File: config.mk
export PLATFORM = asap7
export DESIGN_NAME = pingpong_drain
export DESIGN_NICKNAME = d
export VERILOG_FILES = /design/src/rtl/pingpong_drain_pkg.sv /design/src/rtl/pingpong_drain_sync_fifo.sv /design/src/rtl/pingpong_drain.sv
export SDC_FILE = /design/constraint.sdc
export NUM_CORES = 1
export LEC_CHECK = 0
export BUFFER_PORTS_ARGS = -buffer_cell BUFx2_ASAP7_75t_R
export CORE_UTILIZATION = 55
export CORNER = BC
export DETAILED_ROUTE_END_ITERATION = 8
export GPL_TIMING_DRIVEN = 0
export PLACE_DENSITY = 0.84
export SYNTH_ARGS = -nofsm -noshare
export SYNTH_HDL_FRONTEND = slang
export SYNTH_SLANG_ARGS = --single-unit
File: constraint.sdc
# times in ps, capacitances in fF
create_clock -name clk -period 230 [get_ports clk]
set_input_delay 11.5 -clock clk [delete_from_list [all_inputs] [get_ports clk]]
set_output_delay 11.5 -clock clk [all_outputs]
set_load 1 [all_outputs]
File: src/rtl/pingpong_drain_pkg.sv
// pingpong_drain_pkg: shared state encoding, FIFO depth and pointer helper for the ping-pong drain
package pingpong_drain_pkg;
  localparam int DEF_ADDR_W = 7;
  localparam int DEF_DATA_W = 8;
  localparam int FIFO_DEPTH = 3;
  typedef enum logic [1:0] {
    WAIT_BANK = 2'b00,
    DRAIN     = 2'b01,
    FLUSH     = 2'b10,
    RELEASE   = 2'b11
  } state_t;
  function automatic logic [1:0] fifo_inc(logic [1:0] p);
    return p == 2'(FIFO_DEPTH - 1) ? 2'd0 : p + 2'd1;
  endfunction
endpackage

File: src/rtl/pingpong_drain_sync_fifo.sv
// sync_fifo: 3-entry output FIFO with occupancy, async active-high reset
module sync_fifo
  import pingpong_drain_pkg::*;
#(
  parameter int W = DEF_DATA_W + 1
) (
  input  logic         clk,
  input  logic         rst,
  input  logic         push,
  input  logic [W-1:0] din,
  input  logic         pop,
  output logic [W-1:0] dout,
  output logic [1:0]   occ,
  output logic         empty
);
  logic [W-1:0] mem [FIFO_DEPTH];
  logic [1:0] wp, rp;
  // storage needs no reset; validity is tracked by occ
  always_ff @(posedge clk)
    if (push) mem[wp] <= din;
  // pointers and occupancy
  always_ff @(posedge clk or posedge rst)
    if (rst) begin
      wp  <= '0;
      rp  <= '0;
      occ <= '0;
    end else begin
      wp  <= push ? fifo_inc(wp) : wp;
      rp  <= pop ? fifo_inc(rp) : rp;
      occ <= occ + 2'(push) - 2'(pop);
    end
  assign dout  = mem[rp];
  assign empty = occ == 2'd0;
endmodule

File: src/rtl/pingpong_drain.sv
// pingpong_drain: drains full ping-pong banks in alternation into a valid/ready stream
module pingpong_drain
  import pingpong_drain_pkg::*;
#(
  parameter int ADDR_W = DEF_ADDR_W,
  parameter int DEPTH  = 2 ** ADDR_W,
  parameter int DATA_W = DEF_DATA_W
) (
  input  logic              clk,
  input  logic              rst,
  input  logic [1:0]        bank_full,
  output logic [1:0]        bank_release,
  output logic              rd_en,
  output logic              rd_bank,
  output logic [ADDR_W-1:0] rd_addr,
  input  logic [DATA_W-1:0] rd_data,
  output logic              m_valid,
  input  logic              m_ready,
  output logic [DATA_W-1:0] m_data,
  output logic              m_last,
  output logic              frame_done
);
  state_t state, nxt;
  logic cur, inflight, last_q, empty, last_addr;
  logic [ADDR_W-1:0] addr;
  logic [1:0] occ;
  logic [DATA_W:0] head;
  logic [2:0] credit;
  assign last_addr = addr == ADDR_W'(DEPTH - 1);
  // words already committed to the FIFO; issue only while a slot is guaranteed
  assign credit = {1'b0, occ} + {2'b0, inflight};
  assign rd_en = state == DRAIN && credit < 3'(FIFO_DEPTH);
  assign rd_bank = cur;
  assign rd_addr = addr;
  assign frame_done = state == RELEASE;
  assign bank_release = frame_done ? (cur ? 2'b10 : 2'b01) : 2'b00;
  assign m_valid = !empty;
  assign m_data = m_valid ? head[DATA_W-1:0] : '0;
  assign m_last = m_valid & head[DATA_W];
  // next-state: only the bank whose turn it is can start a frame
  always_comb begin
    nxt = state;
    unique case (state)
      WAIT_BANK: nxt = bank_full[cur] ? DRAIN : WAIT_BANK;
      DRAIN:     nxt = rd_en && last_addr ? FLUSH : DRAIN;
      FLUSH:     nxt = !inflight && empty ? RELEASE : FLUSH;
      RELEASE:   nxt = WAIT_BANK;
    endcase
  end
  // state, bank pointer, address counter and read-latency tracking
  always_ff @(posedge clk or posedge rst)
    if (rst) begin
      state    <= WAIT_BANK;
      cur      <= 1'b0;
      addr     <= '0;
      inflight <= 1'b0;
      last_q   <= 1'b0;
    end else begin
      state    <= nxt;
      cur      <= state == RELEASE ? !cur : cur;
      addr     <= rd_en ? addr + 1'b1 : addr;
      inflight <= rd_en;
      last_q   <= rd_en && last_addr;
    end
  sync_fifo #(.W(DATA_W + 1)) u_fifo (
    .clk  (clk),
    .rst  (rst),
    .push (inflight),
    .din  ({last_q, rd_data}),
    .pop  (m_valid & m_ready),
    .dout (head),
    .occ  (occ),
    .empty(empty)
  );
endmodule
# Word level (Yosys, flattened, before mapping)
# Memory sizes are Yosys's and may differ from the RTL's.
# Index checks and enable logic that the tools add are counted.
[totals] ff_bits=18 mem_bits_rw=27 in_bits=13 out_inout_bits=22 wordCells=46 n_memories=1
[memory_table] name="u_fifo.mem" words=3 width=9 rd=1 rd_ports_with_merged_regs=0 wr=1 line="pingpong_drain_sync_fifo.sv:16" rtl="logic [W-1:0] mem [FIFO_DEPTH];"
[op_classes] add_sub_neg=6 order_cmp=2 eq_ne=6 mux=13 bitwise=2 reduce_logical=8
[op_table] op="$mux W2" count=5
[op_table] op="$eq A2 B2 Y1 const B" count=4
[op_table] op="$mux W8" count=1
[op_table] op="$pmux W2 S4" count=1
[op_table] op="$add A7 B1 Y7 const B" count=1
[op_table] op="$eq A7 B7 Y1 const B" count=1
[op_table] op="$mux W1" count=6
[op_table] op="$add A2 B1 Y2 const B" count=2
[op_table] op="$logic_not A2 Y1" count=2
[op_table] op="$add A2 B1 Y3" count=1
[op_table] op="$logic_and A1 B1 Y1" count=3
[op_table] op="$logic_not A1 Y1" count=3
[op_table] op="$lt A3 B2 Y1 const B" count=1
[op_table] op="$add A2 B1 Y2" count=1
[op_table] op="$and A1 B1 Y1" count=2
[op_table] op="$eq A2 B1 Y1 const B" count=1
[op_table] op="$lt A1 B2 Y1 const B" count=1
[op_table] op="$sub A2 B1 Y2" count=1

# Depth between registers and ports, before layout
# Gate-level depths: netlist of the first run.
[depth] ltp_word=6 mapped_depth=6 depth_no_buf=4

# Modules after synthesis
# A second synthesis of the first run with hierarchy kept.
[hier_totals] cells_unflattened=242 hier_area_um2=32.368
[by_module_without_submodules] module="sync_fifo" n_inst=1 cells_each=169 area_each_um2=22.570 seq_area_each_um2=10.148
[by_module_without_submodules] module="pingpong_drain" n_inst=1 cells_each=73 area_each_um2=9.798 seq_area_each_um2=4.549

# Worst setup path before layout of the first run
# OpenSTA, ideal clock, no wires.
[synth_path] kind="reg2reg" startpoint="register inflight" endpoint="memory u_fifo.mem[0][8] (netlist bit)" setup_ps=15.0 arrival_time_ps=154.2 required_time_ps=215.0 slack_ps=60.8 path_stages_with_launch=6 path_buffers=2 period_less_slack_ps=169.2 cell_sequence="DFFASRHQNx1 > INVx1 > AND3x1 > BUFx3 > BUFx3 > OA21x2"
[synth_between] elab_chain_cells=2
[synth_rtl] item="from (decl)" line="pingpong_drain.sv:24" rtl="logic cur, inflight, last_q, empty, last_addr;"
[synth_rtl] item="from (signal assigned)" line="pingpong_drain.sv:62" rtl="inflight <= rd_en;"
[synth_rtl] item="$mux W1" line="pingpong_drain_sync_fifo.sv:20" rtl="if (push) mem[wp] <= din;"
[synth_rtl] item="$mux W1 (implied by the code)" line="pingpong_drain_sync_fifo.sv:20"
[synth_rtl] item="to (decl)" line="pingpong_drain_sync_fifo.sv:16"
# Every way passes these cells.

# Worst setup path in the final report of the first run
[layout_path] startpoint="register u_fifo.rp[0]" endpoint="output port m_data[3]"
[layout_between] elab_chain_cells=2
[layout_rtl] item="from (decl)" line="pingpong_drain_sync_fifo.sv:17" rtl="logic [1:0] wp, rp;"
[layout_rtl] item="from (signal assigned)" line="pingpong_drain_sync_fifo.sv:29" rtl="rp <= pop ? fifo_inc(rp) : rp;"
[layout_rtl] item="$mem_v2 Z3 W9"
[layout_rtl] item="$mux W8" line="pingpong_drain.sv:38" rtl="assign m_data = m_valid ? head[DATA_W-1:0] : '0;"
[layout_rtl] item="to (decl)" line="pingpong_drain.sv:19" rtl="output logic [DATA_W-1:0] m_data,"
# Every way passes these cells.

==> impl_metrics.tcl, run 1 <==
set metrics [dict create \
    dieHeight_um 9.489 \
    cp_max_fo 10 \
    total_power_w 0.001632 \
    synth.largest_area_cell "DFFHQNx1" \
    finalSetupViolations 0 \
    cts_setup_buffers 0 \
    rsz0062_at_grt "no" \
    num_antenna_cells 0 \
    die_w_um 9.489 \
    htreeDepth 2 \
    finalSetupTns_ps 0 \
    cts_sinks 45 \
    pre_cts_slack_ps 45.43 \
    fin_crit_ps 200.3 \
    swShare_pct 36.72 \
    first_global_vias 1958 \
    cp_data_required_time_ps 219 \
    ys_top_cells_by_count "35 x NOR2x1, 31 x AO21x1, 30 x INVx1" \
    p_int_w 0.001033 \
    cp-start-kind "register" \
    slowest_delay_ps 50 \
    root_buffer "BUFx2" \
    stdcell_count 358 \
    worstSetupEndpointType "output pin" \
    share_seq_of_total_power_pct 39.3 \
    clock_latency_ps 41 \
    cp_slowest_cell "DFFASRHQNx1" \
    path_cells "BUFx2, NAND2x1, OA211x2, OA21x2, BUFx2" \
    stdcell_area_um2 37.46 \
    cp_top_family "flip-flops" \
    fill_cells 307 \
    synthArstFlopShare_pct 40.00 \
    drv_slew 0 \
    yosysSeqAreaShare_pct 47.64 \
    fin_crit_sh_pct 87.07 \
    path_class "reg -> out" \
    worstPathArrival_ps 189 \
    syn_inst 228 \
    skew_ps 4.446 \
    status "completed" \
    area_growth_pct 21.41 \
    core_um2 54.33 \
    maxCapViolations 0 \
    slew-limit-headroom_pct 65.65 \
    drt-initial-drc-count 31 \
    grt_max_degree 19 \
    ys_seq_elements 45 \
    ant_nets 0 \
    rr_worst_depth 5 \
    wl_per_cell_um 1.436 \
    max-vdd-ir-drop_v 0.007399 \
    io_buffers 33 \
    drc 0 \
    initial_core_util_pct 56.79 \
    grt_use_total_pct 7.383 \
    synth_top_cell_area_share_pct 25.52 \
    switchingPower_w 0.0005993 \
    fmax_ghz 4.994 \
    grt_overflow 0 \
    cts_inserted_buffers 5 \
    synth_ff_type "DFFHQNx1" \
    final_layout_size_suffix_gt1_share_pct 35.53 \
    via_count 2098 \
    combPwrFrac_pct 52.4 \
    hp-class "in -> async" \
    post-synth-top-count-cell "NOR2x1" \
    ios 35 \
    place_congestion 0.5228 \
    worst_slack_ps 29.75 \
    synth_cell_types 23 \
    core.rowCount 27 \
    cts.clk_slew.worst_paths_ps 30 \
    die_area_um2 90.04 \
    final_nets 316 \
    crit_cells 5 \
    r2r_slack_ps 44 \
    synthTopCellsByArea "DFFHQNx1 26%, DFFASRHQNx1 22%, NOR2x1 9.9%, AO21x1 8.8%, OA21x2 4.3%" \
    power_leakage_nw 19.49 \
    dpl.hpwl_um 351 \
    grt_pass1_wl_um 850 \
    firstDrtPassIters 3 \
    cts_tree "done" \
    crit_top_cell "BUFx2" \
    cts.repair.resized 0 \
    vias_per_cell 5.860 \
    syn_avg_cell_area_um2 0.1353 \
    hold_viol 0 \
    cp_num_buf_inv 2 \
    yosysWarnings 1 \
    clkPwrFrac_pct 8.2 \
    placed_cell_area_um2 35.58 \
    power_density_mw_per_mm2 43570 \
    synth_area_um2 30.85 \
    dp_cells 332 \
    cts.path.max_buffers 2 \
    tightest_slew_ps 109.9 \
    routed_wl_um 514 \
    ctsHoldBuffers 18 \
]
## logic make-up (layout without fill, tap and decap cells)
group | Yosys count | count (layout) | synth area share [%]
simple gates | 67 | 67 | 19.38
compound gates | 63 | 63 | 20.23
flops | 45 | 45 | 47.64
buf+inv | 45 | 104 | 8.790
xor+xnor | 7 | 7 | 3.828
other cells | 1 | 18 | 0.1418
## placed cells by master (no fill, tap or decap), types with 11 or more instances in the layout
cell type,synthesis,final
OA21x2,13,13
DFFASRHQNx1,18,18
DFFHQNx1,27,27
TIEHIx1,1,18
NAND2x1,13,13
AO21x1,31,31
INVx1,30,30
NOR2x1,35,35
BUFx2,6,63
OA211x2,11,11
## worst paths after layout
path,startpoint,endpoint
max in group asynchronous,rst,last_q
setup / recovery,u_fifo.rp[0],m_data[3]
hold / removal,rst,rd_addr[2]
hold reg to reg,rd_addr[3],rd_addr[3]
min in group clk,rd_data[3],u_fifo.mem[0][3]
setup reg to reg,inflight,u_fifo.mem[0][8]
## power by group through the flow
| stage | combinational (W) | sequential (W) | clock, W |
|---|---|---|---|
| 6_report | 0.000856 | 0.000642 | 0.000134 |
| 5_1_grt | 0.000897 | 0.000650 | 0.000142 |
| 4_1_cts | 0.000861 | 0.000642 | 0.000135 |
| 3_5_place_dp | 0.000853 | 0.000653 | 0 |
| 3_3_place_gp | 0.000845 | 0.000651 | 0 |
| 2_1_floorplan | 0.000699 | 0.000642 | 0 |
## area by class of cell
class | instances | area [µm²] | share of cell area, %
buffer | 15 | 1.400 | 3.737
clock buffer | 6 | 0.4374 | 1.168
clock inverter | 2 | 0.1312 | 0.3503
inverter | 30 | 1.312 | 3.503
multi-input combinational | 137 | 13.40 | 35.77
sequential | 45 | 14.70 | 39.24
tap | 54 | 1.575 | 4.204
tie | 18 | 0.7873 | 2.102
timing repair buffer | 51 | 3.718 | 9.926
## per-layer routing
metal / routed length [µm] / vias up / global-route usage, %
M1: - / 858 / -
M2: 199 / 1104 / 16.46
M3: 248 / 110 / 14.54
M4: 42 / 26 / 2.159
M5: 22 / 0 / 2.879
M6: 0 / 0 / 0
M7: 0 / - / 0
## through the flow
step	hold slack [ps]	utilization (%)
floorplan	15.08	-
global placement	29.40	65.49
detailed placement	29.34	65.49
CTS	3.104	68.95
global route	4.470	68.95
finish	1.974	68.95
## flip-flops by register name, indices dropped and copies added, names as in the netlist
name / count
u_fifo.mem: 27
rd_bank: 1
last_q: 1
u_fifo.rp: 2
state: 2
rd_addr: 7
u_fifo.occ: 2
u_fifo.wp: 2
inflight: 1
## worst min-delay path, delay by kind of cell
family,cells,cell delay [ps]
buf+inv,3,63
No activity file was read; power rests on OpenSTA's default activity.
==> inputs of run 2 (changes only) <==
--- a/config.mk
+++ b/config.mk
@@ -6,11 +6,12 @@
 export NUM_CORES = 1
 export LEC_CHECK = 0
 export BUFFER_PORTS_ARGS = -buffer_cell BUFx2_ASAP7_75t_R
-export CORE_UTILIZATION = 55
+export CORE_UTILIZATION = 45
 export CORNER = BC
 export DETAILED_ROUTE_END_ITERATION = 8
+export GPL_ROUTABILITY_DRIVEN = 1
 export GPL_TIMING_DRIVEN = 0
-export PLACE_DENSITY = 0.84
+export PLACE_DENSITY = 0.74
 export SYNTH_ARGS = -nofsm -noshare
 export SYNTH_HDL_FRONTEND = slang
 export SYNTH_SLANG_ARGS = --single-unit
==> constraint.sdc (replaced) <==
# times in ps, capacitances in fF
create_clock -name clk -period 180 [get_ports clk]
set_input_delay 9 -clock clk [delete_from_list [all_inputs] [get_ports clk]]
set_output_delay 9 -clock clk [all_outputs]
set_load 1 [all_outputs]
==> run 2 against run 1 <==
  * The run now ends with setup timing unresolved
  * Utilization decreased by 11 points
  * Die area increased by 17%
  * Combinational power increased by 38%
  * Count of clock-buffer cells in the layout increased by 1
  * Clock skew decreased by 0.15 ps
  * Non-clock buffer count increased by 7
  * Register-to-register slack got worse by 42 ps
  * Cell count increased by 3.6%
  * Routed wire length increased by 7.4%
  * Clock power increased by 39%
  * Largest power group unchanged
  * Highest routed layer unchanged
==> impl_metrics.tcl, run 2 (same netlist as run 1, synthesis figures left out) <==
set metrics [dict create \
    status "complete, but fails checks" \
    violations "setup timing" \
    dieHeight_um 10.28 \
    fmax_ghz 5.283 \
    clock_latency_ps 41 \
    io_buffers 33 \
    skew_ps 4.294 \
    max-vdd-ir-drop_v 0.01109 \
    hold_viol 0 \
    final_nets 323 \
    maxCapViolations 0 \
    power_density_mw_per_mm2 56630 \
    tightest_slew_ps 111.9 \
    wl_m3_um 287 \
    worstSetupEndpointType "output pin" \
    rsz0062_at_grt "yes" \
    drc 0 \
    fin_crit_sh_pct 105.1 \
    cp_data_required_time_ps 171 \
    power_leakage_nw 20.67 \
    hold_slack_ps 0.08409 \
    finalSetupViolations 8 \
    cts_sinks 45 \
    ios 35 \
    wl_m4_um 37 \
    cp_slowest_cell "DFFASRHQNx1" \
    cp-start-kind "register" \
    cts_tree "done" \
    dpl.hpwl_um 374 \
    grt_overflow 0 \
    grt_pass1_wl_um 917 \
    htreeDepth 2 \
    regMostFlops "u_fifo.mem" \
    worstPathArrival_ps 180 \
    place_congestion 0.5245 \
    fin_crit_ps 189.3 \
    layout_commonest_cell "BUFx2" \
    ant_nets 0 \
    cts.clk_slew.worst_paths_ps 31 \
    first_global_vias 2098 \
    via_count 2182 \
    cp_max_fo 10 \
    initial_core_util_pct 46.40 \
    final_cell_mix "49 x BUFx2, 35 x NOR2x1, 31 x AO21x1, 29 x INVx1, 27 x DFFHQNx1" \
    core_um2 66.48 \
    area_growth_pct 25.28 \
    pre_cts_slack_ps -3.899 \
    grt_use_total_pct 6.648 \
    wl_m2_um 199 \
    wl_per_cell_um 1.488 \
    path_class "reg -> out" \
    slew-limit-headroom_pct 65.04 \
    largest_reg_flops 27 \
    die_w_um 10.28 \
    routed_wl_um 552 \
    vias_per_cell 5.881 \
    firstDrtPassIters 4 \
    slowest_delay_ps 53 \
    drt-initial-drc-count 29 \
    worst_slack_ps -9.269 \
    hp-class "in -> async" \
    num_antenna_cells 0 \
    grt_max_degree 19 \
    root_buffer "BUFx2" \
    die_area_um2 105.7 \
    final_layout_size_suffix_gt1_share_pct 37.94 \
    path_cells "BUFx6f, NAND2x1, OA211x2, OA21x2, BUFx3" \
    drv_slew 0 \
    core.rowCount 30 \
    cts_inserted_buffers 5 \
    cts.path.max_buffers 2 \
]
==> run 2: changes by cell type in the layout (fill, tap and decap cells not counted), sizes merged <==
cell	delta
BUF	+8
INV	-1
==> run 2: power breakdown <==
part           leakage, nW  total (W)  internal (W)  switching (W)
clock                0.419   0.000186     0.0000647       0.000122
combinational         14.0    0.00118      0.000667       0.000515
sequential            6.28   0.000820      0.000671       0.000149
total                 20.7    0.00219       0.00140       0.000786
==> run 2: worst paths after layout <==
check	from	endpoint	slack, ps	cells after the start
max	u_fifo.rp[0]	m_data[2]	-9	5
min	rst	rd_addr[0]	0.08	3
max reg2reg	rd_addr[1]	state[0]	2	4
min reg2reg	rd_addr[6]	rd_addr[6]	46	2
max in group asynchronous	rst	u_fifo.occ[1]	155	3
min in group clk	rd_data[2]	u_fifo.mem[1][2]	4	4
==> run 2: stage by stage <==
step,util (%),TNS (ps),instance area [µm²],power [W],std cells
floorplan,-,0,31.59,0.001714,245
global placement,53.77,-26.16,35.75,0.001915,338
detailed placement,53.77,-34.97,35.75,0.001929,338
CTS,58.18,-53.83,38.68,0.002203,371
global route,58.14,-101.6,38.65,0.002271,371
finish,58.14,-62.08,38.65,0.002189,371
==> run 2: per-layer routing <==
| layer | vias up | track usage [%] | share of wire, % |
|---|---|---|---|
| M1 | 871 | - | - |
| M2 | 1173 | 13.62 | 36 |
| M3 | 102 | 13.89 | 52 |
| M4 | 36 | 1.684 | 6.7 |
| M5 | 0 | 3.193 | 4.9 |
| M6 | 0 | 0 | 0 |
| M7 | - | 0 | 0 |
==> run 2: layout make-up <==
cell class	count	area (µm²)
fillers	376	27.83
flip-flops and latches	45	14.70
multi-input cells	137	13.47
repair buffers	59	4.549
well taps	60	1.750
plain buffers	14	1.429
inverters	30	1.327
tie cells	18	0.7873
clock buffers	7	0.5686
clock inverters	1	0.07290
==> run 2: critical path, delay by kind of cell, from the launching register on <==
kind | cells | cell delay, ps
AO/OA/AOI/OAI | 2 | 43
flip-flops | 1 | 53
AND/OR/NAND/NOR | 1 | 7
buffers and inverters | 2 | 33
==> run 2: timing repair <==
item	in CTS	in global routing
gates resized for setup	17	2
pin swaps	4	2
hold buffers	18	0
setup buffers	7	1
endpoints found under the setup margin	36	40
endpoints found under the hold margin	44	0
==> inputs of run 3 (changes only) <==
--- a/config.mk
+++ b/config.mk
@@ -6,12 +6,15 @@
 export NUM_CORES = 1
 export LEC_CHECK = 0
 export BUFFER_PORTS_ARGS = -buffer_cell BUFx2_ASAP7_75t_R
-export CORE_UTILIZATION = 45
+export CELL_PAD_IN_SITES_DETAIL_PLACEMENT = 1
+export CELL_PAD_IN_SITES_GLOBAL_PLACEMENT = 1
+export CORE_UTILIZATION = 41
 export CORNER = BC
 export DETAILED_ROUTE_END_ITERATION = 8
 export GPL_ROUTABILITY_DRIVEN = 1
 export GPL_TIMING_DRIVEN = 0
-export PLACE_DENSITY = 0.74
+export HOLD_SLACK_MARGIN = 2.0
+export PLACE_DENSITY = 0.82
 export SYNTH_ARGS = -nofsm -noshare
 export SYNTH_HDL_FRONTEND = slang
 export SYNTH_SLANG_ARGS = --single-unit
==> run 3 against run 2 <==
  * The run still ends with setup timing unresolved
  * Count of clock-buffer cells in the layout decreased by 1
  * Routed wire length increased by 9.1%
  * Die area increased by 7.8%
  * Critical endpoint is now m_data[0]
  * Global-route usage increased by 0.26 points
  * Highest routed layer unchanged
  * Setup slack got worse by 0.74 ps
  * Combinational power about the same
  * Critical path depth unchanged
  * Sequential share of layout area about the same
  * Register-to-register slack improved by 4 ps
  * Utilization decreased by 4.7 points
  * Clock power decreased by 6%
  * Sequential power about the same
==> impl_metrics.tcl, run 3 (same netlist as run 1, synthesis figures left out) <==
set metrics [dict create \
    hp-class "in -> async" \
    routed_wl_um 602 \
    worstSetupEndpointType "output pin" \
    tightest_slew_ps 110.8 \
    grt_overflow 0 \
    regMostFlops "u_fifo.mem" \
    drt-initial-drc-count 37 \
    violations "setup timing" \
    grt_max_degree 19 \
    via_count 2171 \
    cp_slowest_cell "DFFASRHQNx1" \
    firstDrtPassIters 2 \
    finalSetupViolations 8 \
    core.rowCount 31 \
    worstPathArrival_ps 181 \
    skew_ps 4.816 \
    drv_slew 0 \
    slew-limit-headroom_pct 65.39 \
    core_um2 72.32 \
    fill_cells 520 \
    max-vdd-ir-drop_v 0.01096 \
    clock_latency_ps 41 \
    cts_sinks 45 \
    die_area_um2 113.9 \
    die_w_um 10.67 \
    crit_cells 5 \
    power_density_mw_per_mm2 56550 \
    dpl.hpwl_um 408.3 \
    place_congestion 0.5299 \
    htreeDepth 2 \
    ant_nets 0 \
    fmax_ghz 5.263 \
    cp_max_fo 10 \
    dieHeight_um 10.67 \
    rsz0062_at_grt "yes" \
    io_buffers 33 \
    grt_pass1_wl_um 982 \
    pre_cts_slack_ps -5.282 \
    first_global_vias 2182 \
    stdcell_area_um2 38.62 \
    ios 35 \
    layout_commonest_cell "BUFx2" \
    cp_data_required_time_ps 171 \
    cts.clk_slew.worst_paths_ps 31 \
    area_growth_pct 25.19 \
    power_leakage_nw 20.57 \
    fin_crit_ps 190.0 \
    wl_per_cell_um 1.614 \
    initial_core_util_pct 42.66 \
    hold_viol 0 \
    drc 0 \
    seqCellArea_um2 14.70 \
    worst_slack_ps -10.01 \
    cts.path.max_buffers 2 \
    cp-start-kind "register" \
    fin_crit_sh_pct 105.6 \
    cp_top_family "flip-flops" \
    cp_num_buf_inv 2 \
    cts_inserted_buffers 5 \
    multi_input_area_um2 13.46 \
    status "complete, but fails checks" \
    rr_worst_depth 4 \
    cts_tree "done" \
    slowest_delay_ps 53 \
    root_buffer "BUFx2" \
    grt_use_total_pct 6.908 \
    final_nets 323 \
    largest_reg_flops 27 \
    num_antenna_cells 0 \
    total_power_w 0.002184 \
    maxCapViolations 0 \
    path_class "reg -> out" \
    vias_per_cell 5.820 \
    placed_cell_area_um2 35.81 \
    path_cells "BUFx6f, NAND2x1, OA211x2, OA21x2, BUFx2" \
    final_layout_size_suffix_gt1_share_pct 37.94 \
    final_cell_mix "51 x BUFx2, 35 x NOR2x1, 31 x AO21x1, 28 x INVx1, 27 x DFFHQNx1" \
]
## run 3: cell count changes in the layout (fill, tap and decap cells not counted), sizes merged
cell | before | now
INV | 31 | 32
BUF | 80 | 79
## run 3: worst paths after layout
kind | startpoint | end | slack [ps]
max | u_fifo.rp[0] | m_data[0] | -10
min in group clk | rd_data[4] | u_fifo.mem[2][4] | 4
min | rst | state[0] | 2
max in group asynchronous | rst | rd_addr[6] | 157
max reg2reg | rd_addr[0] | state[0] | 6
min reg2reg | rd_addr[6] | rd_addr[6] | 46
## run 3: area by class of cell
cell class | count | area share [%]
timing repair buffer | 59 | 11.74
tap | 62 | 4.681
tie | 18 | 2.039
inverter | 30 | 3.473
sequential | 45 | 38.05
clock buffer | 6 | 1.133
clock inverter | 2 | 0.3398
multi-input combinational | 137 | 34.84
buffer | 14 | 3.700
## run 3: timing repair
item	4_1_cts	5_1_grt
hold buffers	18	0
endpoints found under the hold margin	45	0
pin swaps	0	2
setup buffers	8	0
setup endpoints to repair	38	43
gates resized for setup	16	2
## run 3: layer usage
| layer | part of all wire [%] | vias to the layer above | wire [µm] | track usage (%) |
|---|---|---|---|---|
| M1 | - | 871 | - | - |
| M2 | 36 | 1180 | 214 | 13.33 |
| M3 | 53 | 88 | 320 | 15.45 |
| M4 | 7.0 | 32 | 42 | 1.911 |
| M5 | 4.2 | 0 | 25 | 2.701 |
| M6 | 0 | 0 | 0 | 0 |
| M7 | 0 | - | 0 | 0 |
## run 3: power by group
| part | switching, W | internal, W | leakage, nW |
|---|---|---|---|
| registers | 0.000148 | 0.000671 | 6.28 |
| logic | 0.000525 | 0.000665 | 14.0 |
| clock network | 0.000125 | 0.0000501 | 0.342 |
| total | 0.000798 | 0.00139 | 20.6 |
## run 3: stage by stage
stage | hold slack, ps | setup TNS, ps | utilization [%] | instances
final | 1.760 | -61.18 | 53.41 | 373
after global routing | 3.156 | -105.8 | 53.41 | 373
after CTS | 2.209 | -55.68 | 53.57 | 374
after detailed placement | 27.13 | -68.56 | 49.52 | 340
after global placement | 26.99 | -23.12 | 49.52 | 340
after floorplan | 12.58 | 0 | - | 245
## run 3: worst reg2reg max path, delay by kind of cell (launching register included)
kind / cells / stage delay [ps]
AO/OA/AOI/OAI: 2 / 43
flip-flops: 1 / 59
AND/OR/NAND/NOR: 2 / 73
